[src/rtl/regfile_write_arbiter.sv]
// Round-robin write-port arbiter (A=ALU, B=load) with a pending-destination scoreboard and read-hazard stall.
// One-cycle write latency; a requester is held off (ready low) while the other owns the port or reset is high.
module regfile_write_arbiter #(
  parameter int DATA_W = 32,
  parameter int ADDR_W = 3,
  parameter int NREGS  = 2**ADDR_W
) (
  input  logic              clk,
  input  logic              rst,
  input  logic              a_valid,
  output logic              a_ready,
  input  logic [ADDR_W-1:0] a_addr,
  input  logic [DATA_W-1:0] a_data,
  input  logic              b_valid,
  output logic              b_ready,
  input  logic [ADDR_W-1:0] b_addr,
  input  logic [DATA_W-1:0] b_data,
  input  logic              rsv_valid,
  input  logic [ADDR_W-1:0] rsv_addr,
  input  logic              rs_check,
  input  logic [ADDR_W-1:0] rs1_addr,
  input  logic [ADDR_W-1:0] rs2_addr,
  output logic              stall,
  output logic              wr_enable,
  output logic [ADDR_W-1:0] wr_addr,
  output logic [DATA_W-1:0] wr_data,
  output logic [NREGS-1:0]  pending
);

  typedef struct packed {
    logic [ADDR_W-1:0] addr;
    logic [DATA_W-1:0] data;
  } wrReq_t;

  logic       prioB;
  logic       grantA;
  logic       grantB;
  logic       xfer;
  wrReq_t     xferReq;
  logic [NREGS-1:0] pendingNext;

  always_comb begin
    grantA = 1'b0;
    grantB = 1'b0;
    if (!rst) begin
      if (a_valid && b_valid) begin
        grantA = !prioB;
        grantB = prioB;
      end else begin
        grantA = a_valid;
        grantB = b_valid;
      end
    end
  end

  assign a_ready = grantA;
  assign b_ready = grantB;
  assign xfer    = grantA | grantB;

  always_comb begin
    xferReq = grantB ? wrReq_t'{addr: b_addr, data: b_data}
                     : wrReq_t'{addr: a_addr, data: a_data};
  end

  // Set after clear so a same-cycle reserve keeps the register pending.
  always_comb begin
    pendingNext = pending;
    if (xfer) begin
      pendingNext[xferReq.addr] = 1'b0;
    end
    if (rsv_valid) begin
      pendingNext[rsv_addr] = 1'b1;
    end
  end

  always_ff @(posedge clk) begin
    if (rst) begin
      prioB     <= 1'b0;
      wr_enable <= 1'b0;
      wr_addr   <= '0;
      wr_data   <= '0;
      pending   <= '0;
    end else begin
      wr_enable <= xfer;
      if (xfer) begin
        wr_addr <= xferReq.addr;
        wr_data <= xferReq.data;
      end
      if (grantA) begin
        prioB <= 1'b1;
      end else if (grantB) begin
        prioB <= 1'b0;
      end
      pending <= pendingNext;
    end
  end

  // The write still sitting on the port counts as in flight.
  function automatic logic isHit(input logic [ADDR_W-1:0] r);
    return pending[r] | (wr_enable & (wr_addr == r));
  endfunction

  assign stall = rs_check & (isHit(rs1_addr) | isHit(rs2_addr));

endmodule
[config.mk]
export PLATFORM = asap7
export DESIGN_NAME = regfile_write_arbiter
export DESIGN_NICKNAME = d
export VERILOG_FILES = /design/src/rtl/regfile_write_arbiter.sv
export SDC_FILE = /design/constraint.sdc
export NUM_CORES = 1
export LEC_CHECK = 0
export BUFFER_PORTS_ARGS = -buffer_cell BUFx2_ASAP7_75t_R
export CAP_MARGIN = 5
export CORE_MARGIN = 2
export CORE_UTILIZATION = 35
export CORNER = TC
export CTS_CLUSTER_SIZE = 24
export DETAILED_ROUTE_END_ITERATION = 12
export MAX_ROUTING_LAYER = M5
export PLACE_DENSITY = 0.66
export SLEW_MARGIN = 20
export SYNTH_ARGS = -nofsm -noshare
export SYNTH_HDL_FRONTEND = slang
export SYNTH_SLANG_ARGS = --single-unit
[constraint.sdc]
# times in ps, capacitances in fF
create_clock -name clk -period 330 [get_ports clk]
set_clock_uncertainty 5 [all_clocks]
set_input_delay 16.5 -clock clk [delete_from_list [all_inputs] [get_ports clk]]
set_output_delay 16.5 -clock clk [all_outputs]
set_load 1 [all_outputs]
## Word-level counts from Yosys, hierarchy flattened

Index checks and enable logic that the tools add are counted.

| storage, ports and cells | value |
|---|---|
| bits in registers | 45 |
| bits in latches | 0 |
| bits in writable memories | 0 |
| ROM bits | 0 |
| bits of input ports | 85 |
| output and inout bits | 47 |
| word-level logic and storage cells | 45 |
| memories kept | 0 |

| cells by class | value |
|---|---|
| add/subtract/negate cells | 0 |
| $mul | 0 |
| div/mod/pow operators | 0 |
| magnitude comparators | 6 |
| equal/unequal tests | 2 |
| shift operators | 0 |
| muxes and demuxes | 17 |
| bitwise gates (word level) | 10 |
| reductions and logical operators | 5 |

Operators by type and width:

| operator | number |
|---|---|
| $mux W35 | 1 |
| $lt A3 B4 Y1 const B | 4 |
| $mux W8 | 2 |
| $mux W1 | 10 |
| $and A8 B8 Y8 | 1 |
| $not A8 Y8 | 1 |
| $or A8 B8 Y8 | 1 |
| $bmux W1 S3 | 2 |
| $demux W1 S3 | 2 |
| $eq A3 B3 Y1 | 2 |
| $ge A3 B1 Y1 const B | 2 |
| $or A1 B1 Y1 | 4 |
| $and A1 B1 Y1 | 3 |
| $logic_and A1 B1 Y1 | 3 |
| $reduce_bool A2 Y1 | 1 |
| $logic_not A1 Y1 | 1 |

## Depth between registers and ports, before layout

Gate-level depths: netlist of run 1.

| logic depth | value |
|---|---|
| depth in word-level cells | 13 |
| depth in mapped cells | 7 |
| mapped depth without buffers | 6 |

## Least setup slack after synthesis of run 1

Ideal clock, no wire load.

| timing | value |
|---|---|
| kind | register to register |
| start point | register prioB |
| end point | register wr_data[3] |
| library setup time | 20.1 ps |
| arrival | 245.0 ps |
| required time | 304.9 ps |
| slack | 59.9 ps |
| stages on the path, launching flop included | 8 |
| buffers on the path | 1 |
| clock period less this slack | 270.1 ps |
| cell sequence | DFFHQNx1 > AND2x4 > OR3x2 > INVx1 > BUFx2 > AND2x2 > OR3x1 > OA211x2 |

| on the way | value |
|---|---|
| cells in the longest elaborated chain, start to end | 4 |
| elaborated cells on any way between the ends | 7 |
| those cells by class | mux (5); bitwise (1); reduce/logical (1) |

Ends and longest elaborated chain:

| element | line | source |
|---|---|---|
| from (decl) | 35 | `logic prioB;` |
| from (signal assigned) | 78 | `prioB <= 1'b0;` |
| from (signal assigned) | 90 | `prioB <= 1'b1;` |
| from (signal assigned) | 92 | `prioB <= 1'b0;` |
| $logic_not A1 Y1 | 47 | `grantA = !prioB;` |
| $mux W1 | 46 | `if (a_valid && b_valid) begin` |
| $mux W1 | 45 | `if (!rst) begin` |
| $or A1 B1 Y1 | 58 | `assign xfer = grantA \| grantB;` |
| to (signal assigned) | 87 | `wr_data <= xferReq.data;` |
| to (decl) | 26 | `output logic [DATA_W-1:0] wr_data,` |

Several ways; a longest one is shown, not always the timed one.
A chain may end at the register's enable or synchronous reset.

## Final worst setup path of run 1

| timing | value |
|---|---|
| start point | register pending[1] |
| end point | output stall |

| on the way | value |
|---|---|
| cells in the longest elaborated chain, start to end | 5 |
| elaborated cells on any way between the ends | 8 |
| those cells by class | mux (4); bitwise (4) |

Ends and longest elaborated chain:

| element | line | source |
|---|---|---|
| from (decl) | 27 | `output logic [NREGS-1:0] pending` |
| from (signal assigned) | 94 | `pending <= pendingNext;` |
| $bmux W1 S3 | 100 | `return pending[r] \| (wr_enable & (wr_addr == r));` |
| $mux W1 (implied by the code) | 100 |  |
| $or A1 B1 Y1 | 100 |  |
| $or A1 B1 Y1 * | 103 | `assign stall = rs_check & (isHit(rs1_addr) \| isHit(rs2_addr));` |
| $and A1 B1 Y1 * | 103 |  |
| to (decl) | 23 | `output logic stall,` |

Every way passes the cells marked *; elsewhere a longest branch is shown, timed or not. The select of a mux whose other input is x is not followed.

==> results.sh, run 1 <==
export IMPL_outcome="finished clean"
export IMPL_placedCellCount=530
export IMPL_yosysWarnings=1
export IMPL_crit_arrival_ps=283
export IMPL_worst_path_max_delay_cell="DFFHQNx1"
export IMPL_ant_nets=0
export IMPL_hpwl_um=873
export IMPL_relSlewSlack_pct=65.5
export IMPL_p_per_area_mw_per_mm2=7130
export IMPL_viasPerCell=6.00
export IMPL_switching_share_pct=28.9
export IMPL_max_cap_violations=0
export IMPL_wire_per_inst_um=1.89
export IMPL_crit_path_start_kind="flop"
export IMPL_die_w_um=14.5
export IMPL_cts_buffer_depth=2
export IMPL_syn_to_final_growth_pct=32.6
export IMPL_first_global_vias=3264
export IMPL_rsz0062_at_grt="false"
export IMPL_globalRouteTotalUtil_pct=7.62
export IMPL_cts_tree="built"
export IMPL_ios=132
export IMPL_syn_num_nets=421
export IMPL_synth_top_area_share_pct=33.9
export IMPL_grt_max_degree=42
export IMPL_cp_common_cell="OA21x2"
export IMPL_period_needed_ps=304
export IMPL_slew_viol_final=0
export IMPL_synth_area_top_cells="DFFHQNx1 34%, AND2x2 14%, OA211x2 13%, OR3x1 7.2%, INVx1 6.3%"
export IMPL_dr_pass1_iters=2
export IMPL_power_w=0.000366
export IMPL_ys_seq_elements=45
export IMPL_irDropWorstVdd_uv=2170
export IMPL_ys_seq_area_share_pct=33.9
export IMPL_nFillCells=585
export IMPL_crit_required_ps=309
export IMPL_hold_viol=0
export IMPL_hold_class="primary input to flop"
export IMPL_syn_inst=336
export IMPL_htree_levels=2
export IMPL_worst_setup_path_type="flop to output pin"
export IMPL_min_period_over_period_pct=92.2
export IMPL_drive_gt1_share_pct=60.8
export IMPL_grt_first_pass_wirelength_mm=1.59
export IMPL_power_switching_w=0.000106
export IMPL_seqCellArea_um2=13.1
export IMPL_crit_family="compound AO/OA/AOI/OAI gates"
export IMPL_crit_path_max_incr_delay_ps=74
export IMPL_avgSynthCellArea_um2=0.115
export IMPL_clk_pin_slew_ps=40
export IMPL_p_int_w=0.000260
export IMPL_grt_overflow_total=0
export IMPL_die_h_um=14.5
export IMPL_core_um2=107
export IMPL_cts_post_setup_buffers_inserted=0
export IMPL_clockPowerShare_pct=20.7
export IMPL_final_cell_mix="154 x BUFx2, 64 x AND2x2, 56 x INVx1, 45 x DFFHQNx1, 43 x OA211x2"
export IMPL_insertion_delay_ps=56
export IMPL_synth_area_um2=38.7
export IMPL_layout_cells_non_filler=555
export IMPL_via_count=3330
export IMPL_num_rows=38
export IMPL_nets=563
export IMPL_setup_viol=0
export IMPL_timing_fmax_mhz=3290
export IMPL_wl_mm=1.05
export IMPL_cts_buffers_inserted=5
export IMPL_start_util_pct=36.2
export IMPL_worst_pin_slew_ps=110
export IMPL_tns_ps=0
export IMPL_mostFrequentLayoutCell="BUFx2"
export IMPL_synth_largest_area_cell="DFFHQNx1"
export IMPL_p_leak_nw=45.7
export IMPL_power_frac_comb_pct=30.4
export IMPL_power_frac_seq_pct=48.9
export IMPL_place_gp_congestion=0.579
export IMPL_end_kind="output pin"
export IMPL_crit_buf_inv=1
export IMPL_drt_iter0_drc=58
export IMPL_die_area_um2=211
export IMPL_clock_sinks=45
export IMPL_critPathMaxFanout=4
export IMPL_post_route_drc_count=0
export IMPL_io_buffer_count=131
export IMPL_antenna_cells=0
export IMPL_root_buffer="BUFx2"
export IMPL_multi_input_area_um2=21.3
export IMPL_worstPathCellList="NAND2x1, OA211x2, OA21x2, OR4x1, OA21x2, BUFx2"
export IMPL_yosysUniqueCellTypes=24
## per-stage QoR
stage          utilization (%)  hold WS (ps)  area, µm²  setup slack, ps
4_1_cts                   48.0          5.52       51.3             24.5
3_5_place_dp              46.2          49.0       49.4             44.5
6_report                  48.0          8.14       51.3             25.9
2_1_floorplan                -          21.9       38.7             59.9
5_1_grt                   48.0          6.35       51.3             16.1
3_3_place_gp              46.2          48.4       49.4             49.7
## sequential cells by signal (all words and copies together) (netlist names)
register   flops
wr_addr        3
pending        8
wr_data       32
prioB          1
wr_enable      1
## cell type report
class,instances,area share (%)
clock inverter,2,0.341
tap,76,4.32
timing repair buffer,156,22.5
multi-input combinational,214,41.6
clock buffer,6,0.853
inverter,56,4.78
sequential,45,25.6
## cell usage after synthesis
library cell / n
OA211x2: 43
NAND2x1: 13
OR3x1: 32
AND2x2: 64
AND3x1: 3
BUFx3: 1
OAI21x1: 5
AND4x1: 8
AND2x4: 1
DFFHQNx1: 45
NOR2x1: 4
OR3x2: 1
OA21x2: 7
AO21x1: 6
BUFx2: 17
XOR2x2: 6
AOI211x1: 2
OR4x1: 8
OR2x2: 5
AOI21x1: 2
AND5x1: 3
BUFx6f: 3
OAI22x1: 1
INVx1: 56
## final timing paths
kind	start	end	slack, ps	cells past startpoint
max reg2reg	prioB	pending[7]	29	7
min reg2reg	wr_addr[0]	wr_addr[0]	64	1
min	rsv_addr[2]	pending[5]	8	5
max	pending[1]	stall	26	6
## power by group through the flow
stage | Sequential [W] | Clock (W) | Combinational (W)
3_5_place_dp | 0.000186 | 0 | 0.000109
5_1_grt | 0.000179 | 0.0000829 | 0.000118
6_report | 0.000179 | 0.0000758 | 0.000111
4_1_cts | 0.000179 | 0.0000783 | 0.000113
3_3_place_gp | 0.000186 | 0 | 0.000109
2_1_floorplan | 0.000185 | 0 | 0.0000721
## metal layers
metal	track usage (%)	routed length (µm)	up-vias	part of all wire, %
M1	-	-	1403	-
M2	11.6	396	1658	38
M3	9.74	404	214	38
M4	4.99	165	55	16
M5	2.89	84	0	8.0
M6	-	0	0	0
M7	-	0	-	0
## repair_timing
action                    4_1_cts  5_1_grt
hold endpoints to repair       11        0
gates resized for setup         0        0
hold buffers                   17        0
## logic make-up after synthesis
| group | Yosys count | synth area share [%] |
|---|---|---|
| simple gates | 142 | 33.1 |
| buf+inv | 77 | 10.9 |
| compound gates | 66 | 19.6 |
| flops | 45 | 33.9 |
| xor+xnor | 6 | 2.49 |
## worst reg2reg max path, stage by stage (launching register included)
cell,delay (ps)
DFFHQNx1,74
AND2x4,30
OR3x2,38
BUFx3,36
AO21x1,48
AND4x1,25
OAI22x1,14
BUFx2,20
(Power assumes the default switching activity.)
==> run 2, diff against run 1 <==
--- a/config.mk
+++ b/config.mk
@@ -14,6 +14,7 @@
 export DETAILED_ROUTE_END_ITERATION = 12
 export MAX_ROUTING_LAYER = M5
 export PLACE_DENSITY = 0.66
+export RECOVER_POWER = 25
 export SLEW_MARGIN = 20
 export SYNTH_ARGS = -nofsm -noshare
 export SYNTH_HDL_FRONTEND = slang
==> results.sh, run 2 (synthesized netlist as in run 1, its figures left out) <==
export IMPL_hold_class="primary input to flop"
export IMPL_clk_pin_slew_ps=40
export IMPL_globalRouteTotalUtil_pct=7.62
export IMPL_wl_mm=1.05
export IMPL_viasPerCell=6.02
export IMPL_worst_path_max_delay_cell="DFFHQNx1"
export IMPL_drive_gt1_share_pct=60.8
export IMPL_crit_path_max_incr_delay_ps=73
export IMPL_die_w_um=14.5
export IMPL_crit_required_ps=309
export IMPL_end_kind="output pin"
export IMPL_die_area_um2=211
export IMPL_setup_viol=0
export IMPL_relSlewSlack_pct=65.5
export IMPL_p_per_area_mw_per_mm2=7140
export IMPL_cts_tree="built"
export IMPL_startpoint="pending[3]"
export IMPL_grt_max_degree=42
export IMPL_first_global_vias=3264
export IMPL_cts_post_setup_buffers_inserted=0
export IMPL_cts_buffer_depth=2
export IMPL_largest_reg_flops=32
export IMPL_cp_common_cell="OA21x2"
export IMPL_outcome="finished clean"
export IMPL_reg_top3="wr_data: 32 flops, pending: 8 flops, wr_addr: 3 flops"
export IMPL_antenna_cells=0
export IMPL_cts_buffers_inserted=5
export IMPL_ios=132
export IMPL_worst_pin_slew_ps=111
export IMPL_worst_setup_path_type="flop to output pin"
export IMPL_hpwl_um=873
export IMPL_crit_path_start_kind="flop"
export IMPL_ant_nets=0
export IMPL_period_needed_ps=304
export IMPL_syn_to_final_growth_pct=32.6
export IMPL_final_cell_mix="155 x BUFx2, 64 x AND2x2, 56 x INVx1, 45 x DFFHQNx1, 43 x OA211x2"
export IMPL_mostFrequentLayoutCell="BUFx2"
export IMPL_clock_sinks=45
export IMPL_io_buffer_count=131
export IMPL_irDropWorstVdd_uv=2170
export IMPL_min_period_over_period_pct=92.2
export IMPL_wire_per_inst_um=1.90
export IMPL_post_route_drc_count=0
export IMPL_hp_start="rsv_addr[2]"
export IMPL_grt_overflow_total=0
export IMPL_tns_ps=0
export IMPL_top_register="wr_data"
export IMPL_via_count=3343
export IMPL_start_util_pct=36.2
export IMPL_num_rows=38
export IMPL_r2r_start="prioB"
export IMPL_p_leak_nw=45.7
export IMPL_slew_viol_final=0
export IMPL_crit_arrival_ps=283
export IMPL_core_um2=107
export IMPL_hold_viol=0
export IMPL_placedCellCount=530
export IMPL_rsz0062_at_grt="false"
export IMPL_timing_fmax_mhz=3290
export IMPL_worstPathCellList="NAND2x1, OA211x2, OA21x2, OR4x1, OA21x2, BUFx2"
export IMPL_max_cap_violations=0
export IMPL_grt_first_pass_wirelength_mm=1.59
export IMPL_insertion_delay_ps=56
export IMPL_nets=563
export IMPL_dr_pass1_iters=2
export IMPL_htree_levels=2
export IMPL_critPathMaxFanout=4
export IMPL_layout_cells_non_filler=555
export IMPL_place_gp_congestion=0.579
export IMPL_die_h_um=14.5
export IMPL_drt_iter0_drc=57
export IMPL_root_buffer="BUFx2"
run 2: area by class of cell:
cell class              instances  area [µm²]
inverters                      56        2.45
well taps                      76        2.22
fillers                       586        55.7
clock buffers                   6       0.437
flip-flops and latches         45        13.1
clock inverters                 2       0.175
repair buffers                156        11.5
multi-input cells             214        21.3
run 2: what timing repair did:
| action | in CTS | in global routing |
|---|---|---|
| hold buffers | 17 | 0 |
| endpoints found under the hold margin | 11 | 0 |
| resized for setup | 0 | 0 |
run 2: worst paths after layout:
path,cells after the start,slack [ps],endpoint
hold / removal,5,8,pending[5]
setup / recovery,6,26,stall
setup reg to reg,7,28,pending[7]
hold reg to reg,1,64,wr_addr[0]
run 2: through the flow:
stage / power (W) / utilization, % / instance area (µm²) / hold WS, ps / worst slack (ps)
after floorplan: 0.000258 / - / 38.7 / 21.9 / 59.9
after global placement: 0.000295 / 46.2 / 49.4 / 48.4 / 49.7
after detailed placement: 0.000295 / 46.2 / 49.4 / 49.0 / 44.5
after CTS: 0.000370 / 48.0 / 51.3 / 5.52 / 24.5
after global routing: 0.000380 / 48.0 / 51.3 / 6.35 / 16.1
final: 0.000366 / 48.0 / 51.3 / 8.14 / 25.7
run 2: power by group:
group	internal (W)	switching (W)	leakage, nW
Sequential	0.000174	0.00000524	10.2
Clock	0.0000218	0.0000540	0.614
Combinational	0.0000648	0.0000465	34.9
run 2: worst max-delay path: cells and delay by family (launching register included):
kind / cells / cell delay [ps]
compound gates: 3 / 84
flops: 1 / 73
simple gates: 2 / 50
buf+inv: 1 / 19
run 2: metal layers:
metal / wire length (µm) / GRT usage [%] / part of all wire, % / vias to the layer above
M1: - / - / - / 1403
M2: 395 / 11.6 / 38 / 1662
M3: 406 / 9.74 / 39 / 223
M4: 166 / 4.99 / 16 / 55
M5: 84 / 2.89 / 8.0 / 0
M6: 0 / - / 0 / 0
M7: 0 / - / 0 / -
